File: src/rtl/alu_result_buffer_if.sv
// Handshake bundle between the ALU, the result buffer and writeback.
// The master side is the environment, and the slave side is the buffer.
interface alu_result_buffer_if #(
    parameter int WIDTH = 32,
    parameter int DEPTH = 4
);
    localparam int CW = $clog2(DEPTH) + 1;

    logic                    In_Valid;
    logic                    In_Ready;
    logic [2:0]              ALU_Sel;
    logic signed [WIDTH-1:0] ALU_Out;
    logic                    Zero;
    logic                    Negative;
    logic                    Carry;
    logic                    Overflow;

    logic                    Out_Valid;
    logic                    Out_Ready;
    logic [WIDTH-1:0]        Out_Data;
    logic [2:0]              Out_Sel;
    logic [3:0]              Out_Flags;

    logic                    Sticky_Clr;
    logic [3:0]              Sticky_Flags;
    logic [7:0]              Ovf_Count;
    logic [CW-1:0]           Count;

    modport master (
        output In_Valid, ALU_Sel, ALU_Out,
        output Zero, Negative, Carry, Overflow,
        output Out_Ready, Sticky_Clr,
        input  In_Ready, Out_Valid, Out_Data,
        input  Out_Sel, Out_Flags,
        input  Sticky_Flags, Ovf_Count, Count
    );

    modport slave (
        input  In_Valid, ALU_Sel, ALU_Out,
        input  Zero, Negative, Carry, Overflow,
        input  Out_Ready, Sticky_Clr,
        output In_Ready, Out_Valid, Out_Data,
        output Out_Sel, Out_Flags,
        output Sticky_Flags, Ovf_Count, Count
    );
endinterface

File: src/rtl/alu_result_buffer.sv
// Result FIFO downstream of the ALU with sticky flag status
// and a saturating overflow counter.
module alu_result_buffer #(
    parameter int WIDTH = 32,
    parameter int DEPTH = 4
) (
    input logic               clk,
    input logic               rst,
    alu_result_buffer_if.slave bus
);
    localparam int AW = $clog2(DEPTH);
    localparam int CW = AW + 1;
    localparam int EW = WIDTH + 7;

    // Entry layout: {data, sel, Z, N, C, V}
    typedef logic [EW-1:0] entry_t;

    entry_t        mem_q [DEPTH];
    logic [AW-1:0] wptr_q, wptr_d;
    logic [AW-1:0] rptr_q, rptr_d;
    logic [CW-1:0] cnt_q, cnt_d;
    logic [3:0]    sticky_q, sticky_d;
    logic [7:0]    ovf_q, ovf_d;
    logic [7:0]    ovf_base;
    logic          full, empty, push, pop;
    logic [3:0]    in_flags;
    entry_t        head;

    assign full     = (cnt_q == CW'(DEPTH));
    assign empty    = (cnt_q == '0);
    assign in_flags = {bus.Zero, bus.Negative,
                       bus.Carry, bus.Overflow};

    assign bus.In_Ready = !full && !rst;
    assign push = bus.In_Valid && bus.In_Ready;
    assign pop  = !empty && bus.Out_Ready && !rst;

    assign head          = mem_q[rptr_q];
    assign bus.Out_Valid = !empty;
    assign bus.Out_Data  = empty ? '0 : head[EW-1 -: WIDTH];
    assign bus.Out_Sel   = empty ? '0 : head[6:4];
    assign bus.Out_Flags = empty ? '0 : head[3:0];

    assign bus.Count        = cnt_q;
    assign bus.Sticky_Flags = sticky_q;
    assign bus.Ovf_Count    = ovf_q;

    always_comb begin
        wptr_d = wptr_q;
        rptr_d = rptr_q;
        cnt_d  = cnt_q;
        if (push) wptr_d = wptr_q + AW'(1);
        if (pop)  rptr_d = rptr_q + AW'(1);
        if (push && !pop)      cnt_d = cnt_q + CW'(1);
        else if (pop && !push) cnt_d = cnt_q - CW'(1);
    end

    // Clear is applied before the same-cycle push is folded in
    always_comb begin
        sticky_d = bus.Sticky_Clr ? 4'b0 : sticky_q;
        ovf_base = bus.Sticky_Clr ? 8'd0 : ovf_q;
        ovf_d    = ovf_base;
        if (push) sticky_d = sticky_d | in_flags;
        if (push && bus.Overflow && ovf_base != 8'hFF)
            ovf_d = ovf_base + 8'd1;
    end

    always_ff @(posedge clk) begin
        if (rst) begin
            wptr_q   <= '0;
            rptr_q   <= '0;
            cnt_q    <= '0;
            sticky_q <= '0;
            ovf_q    <= '0;
        end else begin
            wptr_q   <= wptr_d;
            rptr_q   <= rptr_d;
            cnt_q    <= cnt_d;
            sticky_q <= sticky_d;
            ovf_q    <= ovf_d;
        end
    end

    always_ff @(posedge clk) begin
        if (push)
            mem_q[wptr_q] <= {bus.ALU_Out, bus.ALU_Sel, in_flags};
    end
endmodule

File: src/flat_wrapper.sv
// flat-port wrapper written by rule: the top's interface ports become plain ports
module alu_result_buffer_flat 
#(
    parameter int WIDTH = 32,
    parameter int DEPTH = 4
)
  (clk, rst, bus_In_Valid, bus_ALU_Sel, bus_ALU_Out, bus_Zero, bus_Negative, bus_Carry, bus_Overflow, bus_Out_Ready, bus_Sticky_Clr, bus_In_Ready, bus_Out_Valid, bus_Out_Data, bus_Out_Sel, bus_Out_Flags, bus_Sticky_Flags, bus_Ovf_Count, bus_Count);
  alu_result_buffer_if #(.WIDTH(WIDTH), .DEPTH(DEPTH)) bus_i ();
  input logic clk;
  input logic rst;
  input wire logic [$bits(bus_i.In_Valid)-1:0] bus_In_Valid;
  input wire logic [$bits(bus_i.ALU_Sel)-1:0] bus_ALU_Sel;
  input wire logic [$bits(bus_i.ALU_Out)-1:0] bus_ALU_Out;
  input wire logic [$bits(bus_i.Zero)-1:0] bus_Zero;
  input wire logic [$bits(bus_i.Negative)-1:0] bus_Negative;
  input wire logic [$bits(bus_i.Carry)-1:0] bus_Carry;
  input wire logic [$bits(bus_i.Overflow)-1:0] bus_Overflow;
  input wire logic [$bits(bus_i.Out_Ready)-1:0] bus_Out_Ready;
  input wire logic [$bits(bus_i.Sticky_Clr)-1:0] bus_Sticky_Clr;
  output wire logic [$bits(bus_i.In_Ready)-1:0] bus_In_Ready;
  output wire logic [$bits(bus_i.Out_Valid)-1:0] bus_Out_Valid;
  output wire logic [$bits(bus_i.Out_Data)-1:0] bus_Out_Data;
  output wire logic [$bits(bus_i.Out_Sel)-1:0] bus_Out_Sel;
  output wire logic [$bits(bus_i.Out_Flags)-1:0] bus_Out_Flags;
  output wire logic [$bits(bus_i.Sticky_Flags)-1:0] bus_Sticky_Flags;
  output wire logic [$bits(bus_i.Ovf_Count)-1:0] bus_Ovf_Count;
  output wire logic [$bits(bus_i.Count)-1:0] bus_Count;
  assign bus_i.In_Valid = bus_In_Valid;
  assign bus_i.ALU_Sel = bus_ALU_Sel;
  assign bus_i.ALU_Out = bus_ALU_Out;
  assign bus_i.Zero = bus_Zero;
  assign bus_i.Negative = bus_Negative;
  assign bus_i.Carry = bus_Carry;
  assign bus_i.Overflow = bus_Overflow;
  assign bus_i.Out_Ready = bus_Out_Ready;
  assign bus_i.Sticky_Clr = bus_Sticky_Clr;
  assign bus_In_Ready = bus_i.In_Ready;
  assign bus_Out_Valid = bus_i.Out_Valid;
  assign bus_Out_Data = bus_i.Out_Data;
  assign bus_Out_Sel = bus_i.Out_Sel;
  assign bus_Out_Flags = bus_i.Out_Flags;
  assign bus_Sticky_Flags = bus_i.Sticky_Flags;
  assign bus_Ovf_Count = bus_i.Ovf_Count;
  assign bus_Count = bus_i.Count;
  alu_result_buffer #(.WIDTH(WIDTH), .DEPTH(DEPTH)) u_core (.clk(clk), .rst(rst), .bus(bus_i));
endmodule
File: config.mk
export PLATFORM = asap7
export DESIGN_NAME = alu_result_buffer_flat
export DESIGN_NICKNAME = d
export VERILOG_FILES = /design/src/rtl/alu_result_buffer_if.sv /design/src/rtl/alu_result_buffer.sv /design/src/flat_wrapper.sv
export SDC_FILE = /design/constraint.sdc
export NUM_CORES = 1
export LEC_CHECK = 0
export ABC_AREA = 1
export ABC_CLOCK_PERIOD_IN_PS = 180
export CAP_MARGIN = 20
export CORE_MARGIN = 1.5
export CORE_UTILIZATION = 41
export CORNER = BC
export DETAILED_ROUTE_END_ITERATION = 8
export DONT_BUFFER_PORTS = 1
export PLACE_DENSITY_LB_ADDON = 0.05
export SYNTH_ARGS = -nofsm -noshare
export SYNTH_HDL_FRONTEND = slang
export SYNTH_SLANG_ARGS = --single-unit
File: constraint.sdc
# times in ps, capacitances in fF
create_clock -name clk -period 180 [get_ports clk]
set_input_delay 36 -clock clk [delete_from_list [all_inputs] [get_ports clk]]
set_output_delay 36 -clock clk [all_outputs]
set_load 10 [all_outputs]
==> parameters.txt, run 1 <==
Parameter                              Value

Outcome
  Status    finished, violations left
  Violations in the final reports    setup timing

Worst setup path
  Sort of element at the start of the critical path    flop
  Highest net fanout along the worst path    14
  Worst reg2reg path depth    12
  Worst-path cell chain    BUFx6f, BUFx6f, AO21x1, AO21x1, AOI21x1, BUFx6f
  Crit path DAT    218 ps
  Crit-path max cell delay    46 ps
  Endpoint class of the critical path    output pin
  Crit path buffers/inverters    3
  Kind of cell adding the most delay to the critical path    buffers and inverters
  Kind of critical path    reg -> out
  Required arrival time at the worst endpoint    between 100 and 150 ps
  Critical Path Most Common Cell    BUFx6f
  Standard cell with the maximum stage delay on the critical path    DFFHQNx2
  Cell count along the critical path    6

Floorplanning
  Initial standard-cell utilization of the core    0.418
  DIE AREA    390 um^2
  Floorplan die height    19.8 um
  Core region area    between 200 and 300 um^2
  Die Wd    19.8 um
  Cell Rows    61
  Number of I/O pins    100

Finish
  Net count reported at finish    1197
  Area taken by flip-flops and latches    51.6 um^2
  Fillcell total    1391
  Core occupancy in the finished layout    0.597
  Most common cell after layout, fill and taps aside    AO21x1
  Diode count    0
  Commonest cells after routing, fill and taps aside    243 x AO21x1, 175 x DFFHQNx1, 135 x BUFx2, 101 x BUFx6f, 81 x NAND2x2
  Number of standard cells in the layout, taps in and fillers out    1288
  Share of post-route cells with drive strength above 1    0.523
  Layout-stage area growth over the synthesis result    43.0%
  Area taken by multi-input logic gates    64.0 um^2

Routing
  Final ANT Viol Nets    0
  Post-detailed-routing wire length    about 2900 um
  Via-per-instance ratio    6.90
  Starting DRC count in detailed routing    169
  Drt first pass iters    3
  M4 layer wire length in the routed design    roughly 210 um
  DRT M2 WL    1150 um
  Post-route DRC    0
  Via count    around 9000
  Mean routed wirelength per cell    2.28 um
  DR top layer    M5
  Amount of wire on M3 after detailed routing    1500 um

Synthesis
  Share of the synthesized area in the top cell type    0.448
  Seq/Total Area, Yosys    0.448
  Number of warnings reported in the yosys synthesis log    1
  Seq cells post-synth    177
  Mean instance size in the synthesized netlist    0.132 um^2
  Cells after synthesis    873
  Area of the mapped netlist    around 120 um^2
  Library cell with the largest summed area after synthesis    DFFHQNx1
  Synth top area cells    DFFHQNx1 45%, AO21x1 19%, NOR2x1 7.6%
  Number of distinct library cell variants in the gate-level netlist after synthesis    25
  Syn nets    917

STA
  Final critical delay including setup and external delays    254 ps
  Total setup violations reported at the end of the flow    216
  Fin Clk Skew    4.03 ps
  Hold Fails Final Rpt    0
  Count of final max-slew check failures    0
  Max-slew headroom at the worst pin    0.832
  Final worst-path setup slack    -73.5 ps
  Worst-Margin Slew    ~54 ps
  Unrepaired setup endpoints after global routing    true
  Fmax    3940 MHz
  Period utilization    1.41

Pwr
  Total power    7570 uW
  Highest ir drop seen on vdd    roughly 14 mV
  Power density relative to cell area    46000 nW/um^2
  Reported leakage power    about 0.12 uW

Global route
  Overflow left after global routing    0
  Wire length of the first global-routing pass    4490 um
  Via count of the first global-routing pass    approximately 8500
  Pin count of the biggest net entering global routing    40
  Overall Global Routing Usage    0.0904

Clock network
  Clock network latency to the later pin of the worst-skew pair    64 ps
  Clock tree from TritonCTS    built
  CTS root buffer    BUFx4
  Number of clock sinks    177
  Clock-pin slew on the worst setup and hold paths    14 ps
  Number of clock buffers inserted by TritonCTS    17
  H-tree depth reported by CTS    4
  Worst-case clock buffer depth    2

Place
  Cell Count Post-Placement    around 1000
  Detail Placement HPWL    1690 um
  Number of buffers inserted by port buffering    0
  Final weighted congestion in routability-driven placement    roughly 0.53

Worst hold path
  HP Class    in -> reg
  Min-Delay Path Depth    3

Job
  MaxCap Viol Count    0
## registers in the layout, summed over array words and instances (netlist names), named ones only
name	flops
u_core.bus.Ovf_Count	8
u_core.bus.Sticky_Flags	4
u_core.wptr_q	2
u_core.bus.Count	3
u_core.mem_q	156
u_core.rptr_q	2
## where the power goes
part           internal (uW)  total [uW]  switching, uW  leakage (uW)
clock network            631        1260            630       0.00448
logic                   1800        3530           1730        0.0942
registers               2320        2770            448        0.0254
total                   4760        7570           2810         0.124
## area by class of cell
cell class / instances / area share
clock buffers: 20 / 0.0230
clock inverters: 12 / 0.0121
inverters: 32 / 0.0111
multi-input cells: 600 / 0.389
flip-flops and latches: 177 / 0.314
well taps: 122 / 0.0216
repair buffers: 325 / 0.230
## repair_timing
item                                   CTS  global route
setup endpoints to repair              214           227
cloned                                  35             1
resized for setup                      199           104
setup buffers                           43            11
hold buffers                           124            10
endpoints found under the hold margin  175            20
pin swaps                               26            28
## worst register-to-register path: stages (launching register included)
cell and delay [ps]:
DFFHQNx1 44, NAND2x2 16, BUFx3 17, OAI21x1 10, BUFx3 18, NOR2x2 10
BUFx3 15, BUFx6f 14, XOR2x2 33, OAI21x1 11, BUFx3 15, OAI21x1 9
NOR2x1 8
## metrics by stage
stage | setup slack, ps | hold slack, ps | area [um^2] | TNS, ps
2_1_floorplan | -14.9 | 39.0 | 117 | -1371
3_3_place_gp | -16.2 | 33.1 | 127 | -1776
3_5_place_dp | -18.8 | 33.5 | 127 | -2159
4_1_cts | -72.5 | 0.0436 | 158 | -7888
5_1_grt | -79.7 | 0.0501 | 165 | -10330
6_report | -73.5 | 1.67 | 165 | -8911
## logic make-up after synthesis
family	synth area share
AO/OA/AOI/OAI	0.317
flip-flops	0.448
XOR/XNOR	0.00557
buffers and inverters	0.0602
AND/OR/NAND/NOR	0.169
## metal layers
metal / up-vias / global-route usage
M7: - / 0
M2: 4937 / 0.203
M6: 0 / 0
M3: 393 / 0.194
M5: 0 / 0.0186
M1: 3487 / -
M4: 73 / 0.0231
## synthesized netlist by cell type (all sizes together)
cell / count
OR4: 3
INV: 32
NOR3: 1
BUF: 66
AO21: 244
AOI21: 49
NAND2: 93
AND2: 6
AO31: 1
AND3: 2
DFFHQN: 177
OAI21: 8
NOR2: 106
XNOR2: 1
AOI221: 1
XOR2: 3
OR2: 1
OA21: 79
## path summary, 6_finish.rpt
check | startpoint | slack (ps) | to
worst min register to register | u_core.mem_q[1][17]$_DFFE_PP_ | 46 | u_core.mem_q[1][17]$_DFFE_PP_
worst max register to register | u_core.bus.Count[0]$_SDFFE_PP0P_ | -44 | u_core.bus.Count[2]$_SDFFE_PP0P_
worst max-delay path | flop | -74 | bus_Out_Data[8]
worst min-delay path | bus_Carry | 2 | u_core.mem_q[0][1]$_DFFE_PP_
Note: power is estimated with default switching activity, not from simulation.
==> run 2, diff against run 1 <==
--- a/config.mk
+++ b/config.mk
@@ -5,7 +5,6 @@
 export SDC_FILE = /design/constraint.sdc
 export NUM_CORES = 1
 export LEC_CHECK = 0
-export ABC_AREA = 1
 export ABC_CLOCK_PERIOD_IN_PS = 180
 export CAP_MARGIN = 20
 export CORE_MARGIN = 1.5
==> run 2 against run 1 <==
Effect of this change:
- the flow still finishes with violations (setup timing)
- worst hold slack better by 1.2 ps
- via count is 9.5% higher
- die area is 8.6% higher
- count of clock-buffer cells in the layout is 5 higher
- register-to-register slack better by 30 ps
- sequential power is 16% lower
- sequential share of layout area is 0.35 points higher
- largest cell class unchanged
==> parameters.txt, run 2 <==
Parameter                              Value

Global route
  Overflow left after global routing    0
  Overall Global Routing Usage    0.0884
  Pin count of the biggest net entering global routing    40
  Via count of the first global-routing pass    9046
  Wire length of the first global-routing pass    a little under 5000 um

Synthesis
  Number of warnings reported in the yosys synthesis log    1
  Seq/Total Area, Yosys    0.407
  Library cell with the largest summed area after synthesis    DFFHQNx1
  Seq cells post-synth    177
  Fraction of synthesized cell area in xor and xnor cells    0.00379
  Most frequent cells after synthesis    177 x DFFHQNx1, 119 x AOI21x1, 105 x AO21x1
  Share of flip-flops with an asynchronous set or reset after synthesis    0
  Complex-gate fraction of the synthesized area    0.353
  Syn nets    1008
  Cells after synthesis    964
  Share of the synthesized area in the top cell type    0.407
  Mean instance size in the synthesized netlist    roughly 0.13 um^2
  Dominant combinational cell family by area after synthesis    compound AO/OA/AOI/OAI gates
  Area of the mapped netlist    127 um^2
  Simple-gate share of the synthesized area    0.126
  Synth top area cells    DFFHQNx1 41%, AOI21x1 11%, OA211x2 7.7%
  Most instantiated flip-flop cell in the synthesis netlist    DFFHQNx1
  Most repeated cell in the gate-level netlist after synthesis    DFFHQNx1
  Adder and majority cell fraction of the synthesized area    0
  Number of distinct library cell variants in the gate-level netlist after synthesis    34

STA
  Final critical delay including setup and external delays    between 200 and 300 ps
  Count of final max-slew check failures    0
  Worst-Margin Slew    74.8 ps
  Fmax    3890 MHz
  Unrepaired setup endpoints after global routing    true
  Fin Clk Skew    about 4.1 ps
  Final worst-path setup slack    -77.3 ps
  Hold Fails Final Rpt    0
  Max-slew headroom at the worst pin    0.766
  Period utilization    1.43
  Worst hold slack after final layout    between 2 and 3 ps
  Final setup TNS    -3979 ps
  Total setup violations reported at the end of the flow    198

Finish
  Share of post-route cells with drive strength above 1    0.465
  Net count reported at finish    around 1200
  Register ranked first by flip-flop count    u_core.mem_q
  Layout-stage area growth over the synthesis result    28.4%
  Commonest cells after routing, fill and taps aside    174 x DFFHQNx1, 131 x BUFx2, 119 x AOI21x1, 105 x AO21x1, 89 x INVx1
  Diode count    0
  Fillcell total    1541
  Number of standard cells in the layout, taps in and fillers out    1334
  Most common cell after layout, fill and taps aside    DFFHQNx1
  Design area    163 um^2
  Number of flip-flops under the largest register name    about 160

Outcome
  Violations in the final reports    setup timing
  Status    finished, violations left

Worst hold path
  HP Class    in -> reg

Routing
  DR top layer    M7
  M4 layer wire length in the routed design    247 um
  Via count    9731
  Final ANT Viol Nets    0
  Starting DRC count in detailed routing    155
  Via-per-instance ratio    7.29
  Post-route DRC    0
  Drt first pass iters    4
  Amount of wire on M3 after detailed routing    around 1600 um
  Mean routed wirelength per cell    ~2.5 um
  DRT M2 WL    roughly 1300 um
  Post-detailed-routing wire length    3280 um

Worst setup path
  Endpoint class of the critical path    output pin
  Highest net fanout along the worst path    10
  Crit path DAT    221 ps
  Sort of element at the start of the critical path    flop
  Required arrival time at the worst endpoint    144 ps
  Kind of critical path    reg -> out

Clock network
  Clock-pin slew on the worst setup and hold paths    about 14 ps
  H-tree depth reported by CTS    4
  Worst-case clock buffer depth    2
  Clock network latency to the later pin of the worst-skew pair    approximately 64 ps
  CTS root buffer    BUFx4
  Number of clock buffers inserted by TritonCTS    17
  Clock tree from TritonCTS    built
  Number of clock sinks    approximately 180

Floorplanning
  Core region area    303 um^2
  Cell Rows    64
  Initial standard-cell utilization of the core    0.418
  DIE AREA    ~420 um^2
  Number of I/O pins    100
  Floorplan die height    20.6 um
  Die Wd    20.6 um

Place
  Placed cell area    around 130 um^2
  Detail Placement HPWL    1970 um
  Number of buffers inserted by port buffering    0
  Final weighted congestion in routability-driven placement    0.534
  Worst-case setup slack after placement    -11.3 ps
  Cell Count Post-Placement    1096

Pwr
  Power density relative to cell area    32300 nW/um^2
  Highest ir drop seen on vdd    approximately 9.9 mV
  Reported leakage power    around 0.12 uW

Job
  MaxCap Viol Count    0
run 2: cell types whose count changed in the layout (fill, tap and decap cells not counted), sizes merged, moves of 34 or more:
| cell | before | now |
|---|---|---|
| OA21 | 79 | 45 |
| AOI21 | 49 | 119 |
| AND3 | 2 | 45 |
| INV | 40 | 108 |
| AO21 | 244 | 163 |
| OA211 | 0 | 85 |
| NOR2 | 108 | 9 |
run 2: path summary, 6_finish.rpt:
kind                               startpoint  cells after the start                             to  slack [ps]
max reg2reg  u_core.bus.Count[0]$_SDFFE_PP0P_                      8  u_core.mem_q[3][31]$_DFFE_PP_         -14
min reg2reg     u_core.mem_q[3][22]$_DFFE_PP_                      2  u_core.mem_q[3][22]$_DFFE_PP_          44
max                                      flop                      5               bus_Out_Data[18]         -77
min                           bus_ALU_Out[19]                      3  u_core.mem_q[0][26]$_DFFE_PP_           3
run 2: logic make-up after synthesis:
kind of cell / after synthesis
flops: 177
xor+xnor: 3
simple gates: 175
buf+inv: 189
compound gates: 420
run 2: timing repair:
action	in CTS	in global routing
resized for setup	76	129
cloned	6	16
pin swaps	77	88
endpoints found under the hold margin	172	17
hold buffers	121	10
setup endpoints to repair	58	210
setup buffers	26	34
run 2: per-stage QoR:
step | util | total power, uW
floorplan | - | 3530
global placement | 0.435 | 3620
detailed placement | 0.435 | 3640
CTS | 0.503 | 5210
global route | 0.537 | 5400
finish | 0.537 | 5260
run 2: report_power, final:
group          switching (uW)  internal (uW)  total [uW]
sequential                277           2060        2340
clock                     599            850        1450
combinational             660            809        1470
total                    1540           3720        5260
run 2: critical path, cell delays in order (launching register included):
cell and delay [ps]:
DFFHQNx3 55, BUFx6f 21, BUFx6f 18, NAND2x1 9
OA211x2 21, OA21x2 29
run 2: per-layer routing:
layer,vias to the layer above,GRT usage
M4,75,0.0248
M1,3769,-
M7,-,0.000527
M2,5421,0.201
M3,462,0.182
M5,2,0.0199
M6,2,0
run 2: area by class of cell:
type | count | area [um^2] | area share
multi-input combinational | 599 | 62.2 | 0.382
tap | 128 | 3.73 | 0.0229
sequential | 177 | 51.7 | 0.317
clock buffer | 25 | 5.29 | 0.0325
inverter | 101 | 4.81 | 0.0295
clock inverter | 7 | 0.656 | 0.00403
timing repair buffer | 297 | 34.5 | 0.212
==> run 3, diff against run 2 <==
--- a/config.mk
+++ b/config.mk
@@ -12,7 +12,8 @@
 export CORNER = BC
 export DETAILED_ROUTE_END_ITERATION = 8
 export DONT_BUFFER_PORTS = 1
-export PLACE_DENSITY_LB_ADDON = 0.05
+export MAX_ROUTING_LAYER = M5
+export PLACE_DENSITY = 0.61
 export SYNTH_ARGS = -nofsm -noshare
 export SYNTH_HDL_FRONTEND = slang
 export SYNTH_SLANG_ARGS = --single-unit
==> run 3 against run 2 <==
Effect of this change:
- the run still ends with setup timing unresolved
- final area shrank 5.8%
- register-to-register slack worse by 3 ps
- sequential power is essentially flat
- global-route usage up 1.9 points
- via count down 6.0%
- non-clock buffer count fell by 55
- routed wire length decreased by 11%
- sequential share of layout area grew 2.0 points
- critical path type unchanged
- critical endpoint is now bus_Out_Data[26]
- highest routed layer is now M5
==> parameters.txt, run 3 (same netlist as run 2, synthesis figures left out) <==
Parameter                              Value

Worst hold path
  Hold Crit Start    bus_ALU_Out[16]
  HP Class    in -> reg

STA
  Period utilization    1.44
  Count of final max-slew check failures    0
  Total setup violations reported at the end of the flow    206
  Final critical delay including setup and external delays    260 ps
  Worst-Margin Slew    62.3 ps
  Final setup TNS    -4751 ps
  Final worst-path setup slack    -79.8 ps
  Unrepaired setup endpoints after global routing    true
  Fin Clk Skew    4.11 ps
  Fmax    approximately 3800 MHz
  Max-slew headroom at the worst pin    0.805
  Hold Fails Final Rpt    0

Global route
  Wire length of the first global-routing pass    4490 um
  Overflow left after global routing    0
  Overall Global Routing Usage    0.107
  Pin count of the biggest net entering global routing    39
  Via count of the first global-routing pass    8362

Finish
  Number of flip-flops under the largest register name    156
  Net count reported at finish    1182
  Diode count    0
  Design area    153 um^2
  Most common cell after layout, fill and taps aside    DFFHQNx1
  Register ranked first by flip-flop count    u_core.mem_q
  Layout-stage area growth over the synthesis result    20.9%
  Share of post-route cells with drive strength above 1    0.433
  Fillcell total    1525
  Commonest cells after routing, fill and taps aside    175 x DFFHQNx1, 127 x BUFx2, 119 x AOI21x1, 105 x AO21x1, 91 x INVx1

Pwr
  Internal Dissipation    3560 uW
  Part of the power in the clock network    0.280
  Power density relative to cell area    33400 nW/um^2
  Proportion of power drawn by flip-flops and latches    0.455
  Total power    5130 uW
  Net switching power figure    1560 uW
  Logic pwr share    0.265
  Reported leakage power    around 0.10 uW
  Highest ir drop seen on vdd    11.3 mV
  Switching portion of total power    0.305

Worst setup path
  Crit path DAT    about 220 ps
  Highest net fanout along the worst path    11
  Required arrival time at the worst endpoint    144 ps
  Endpoint class of the critical path    output pin
  Sort of element at the start of the critical path    flop
  Launch instance of the worst register-to-register path    u_core.bus.Count[2]$_SDFFE_PP0P_
  Kind of critical path    reg -> out

Floorplanning
  DIE AREA    424 um^2
  Core region area    between 300 and 400 um^2
  Floorplan die height    20.6 um
  Number of I/O pins    100
  Cell Rows    64
  Die Wd    20.6 um
  Initial standard-cell utilization of the core    0.418

Place
  Placed cell area    132 um^2
  Final weighted congestion in routability-driven placement    approximately 0.58
  Number of buffers inserted by port buffering    0
  Detail Placement HPWL    1860 um
  Worst-case setup slack after placement    -11.6 ps

Clock network
  Worst-case clock buffer depth    2
  H-tree depth reported by CTS    4
  Clock tree from TritonCTS    built
  Number of clock sinks    177
  Clock network latency to the later pin of the worst-skew pair    approximately 64 ps
  CTS root buffer    BUFx4
  Number of clock buffers inserted by TritonCTS    17
  Clock-pin slew on the worst setup and hold paths    around 14 ps

Routing
  Via count    9149
  DRT M2 WL    1220 um
  Via-per-instance ratio    7.15
  Final ANT Viol Nets    0
  Post-detailed-routing wire length    about 2900 um
  Amount of wire on M3 after detailed routing    1370 um
  Post-route DRC    0
  M4 layer wire length in the routed design    ~250 um
  Starting DRC count in detailed routing    217
  Mean routed wirelength per cell    approximately 2.3 um
  Drt first pass iters    4

Outcome
  Status    finished, violations left
  Violations in the final reports    setup timing

Job
  MaxCap Viol Count    0
run 3: worst paths after layout:
check | to | slack, ps | depth (start not counted)
worst max-delay path | bus_Out_Data[26] | -80 | 5
worst min-delay path | u_core.mem_q[2][23]$_DFFE_PP_ | 3 | 3
worst max register to register | u_core.mem_q[1][8]$_DFFE_PP_ | -17 | 7
worst min register to register | u_core.mem_q[3][23]$_DFFE_PP_ | 44 | 2
run 3: per-layer routing:
metal,GRT usage,part of all wire,vias to the layer above
M1,-,-,3657
M2,0.198,0.42,4952
M3,0.159,0.47,455
M4,0.0246,0.086,85
M5,0.0200,0.025,0
M6,-,0,0
M7,-,0,-
run 3: final cells by class:
cell class | instances | area [um^2] | area share
clock buffer | 21 | 4.55 | 0.0297
clock inverter | 11 | 2.35 | 0.0153
inverter | 101 | 4.77 | 0.0311
multi-input combinational | 599 | 61.6 | 0.402
sequential | 177 | 51.7 | 0.337
tap | 128 | 3.73 | 0.0243
timing repair buffer | 242 | 24.7 | 0.161
run 3: through the flow:
| stage | util | instances | hold WS, ps |
|---|---|---|---|
| 3_5_place_dp | 0.434 | 1096 | 34.5 |
| 4_1_cts | 0.497 | 1261 | 0.0712 |
| 3_3_place_gp | 0.434 | 1096 | 34.5 |
| 2_1_floorplan | - | 964 | 39.6 |
| 6_report | 0.506 | 1279 | 3.13 |
| 5_1_grt | 0.506 | 1279 | 0.0502 |
run 3: power by group through the flow:
stage / Clock (uW) / Sequential (uW) / Combinational [uW]
after floorplan: 0 / 2360 / 1170
after global placement: 0 / 2390 / 1230
after detailed placement: 0 / 2390 / 1250
after CTS: 1450 / 2340 / 1350
after global routing: 1500 / 2350 / 1430
final: 1440 / 2330 / 1360
run 3: timing repair:
action	in CTS	in global routing
setup endpoints to repair	53	215
hold endpoints to repair	174	15
hold buffers	118	8
resized for setup	56	19
pin swaps	45	10
setup buffers	15	8
cloned	1	2
run 3: worst max-delay path, cell delays in order (launching register included):
cell,delay [ps]
DFFHQNx3,51
BUFx6f,21
BUFx12f,21
NAND2x1,7
OA211x2,21
OA21x2,29
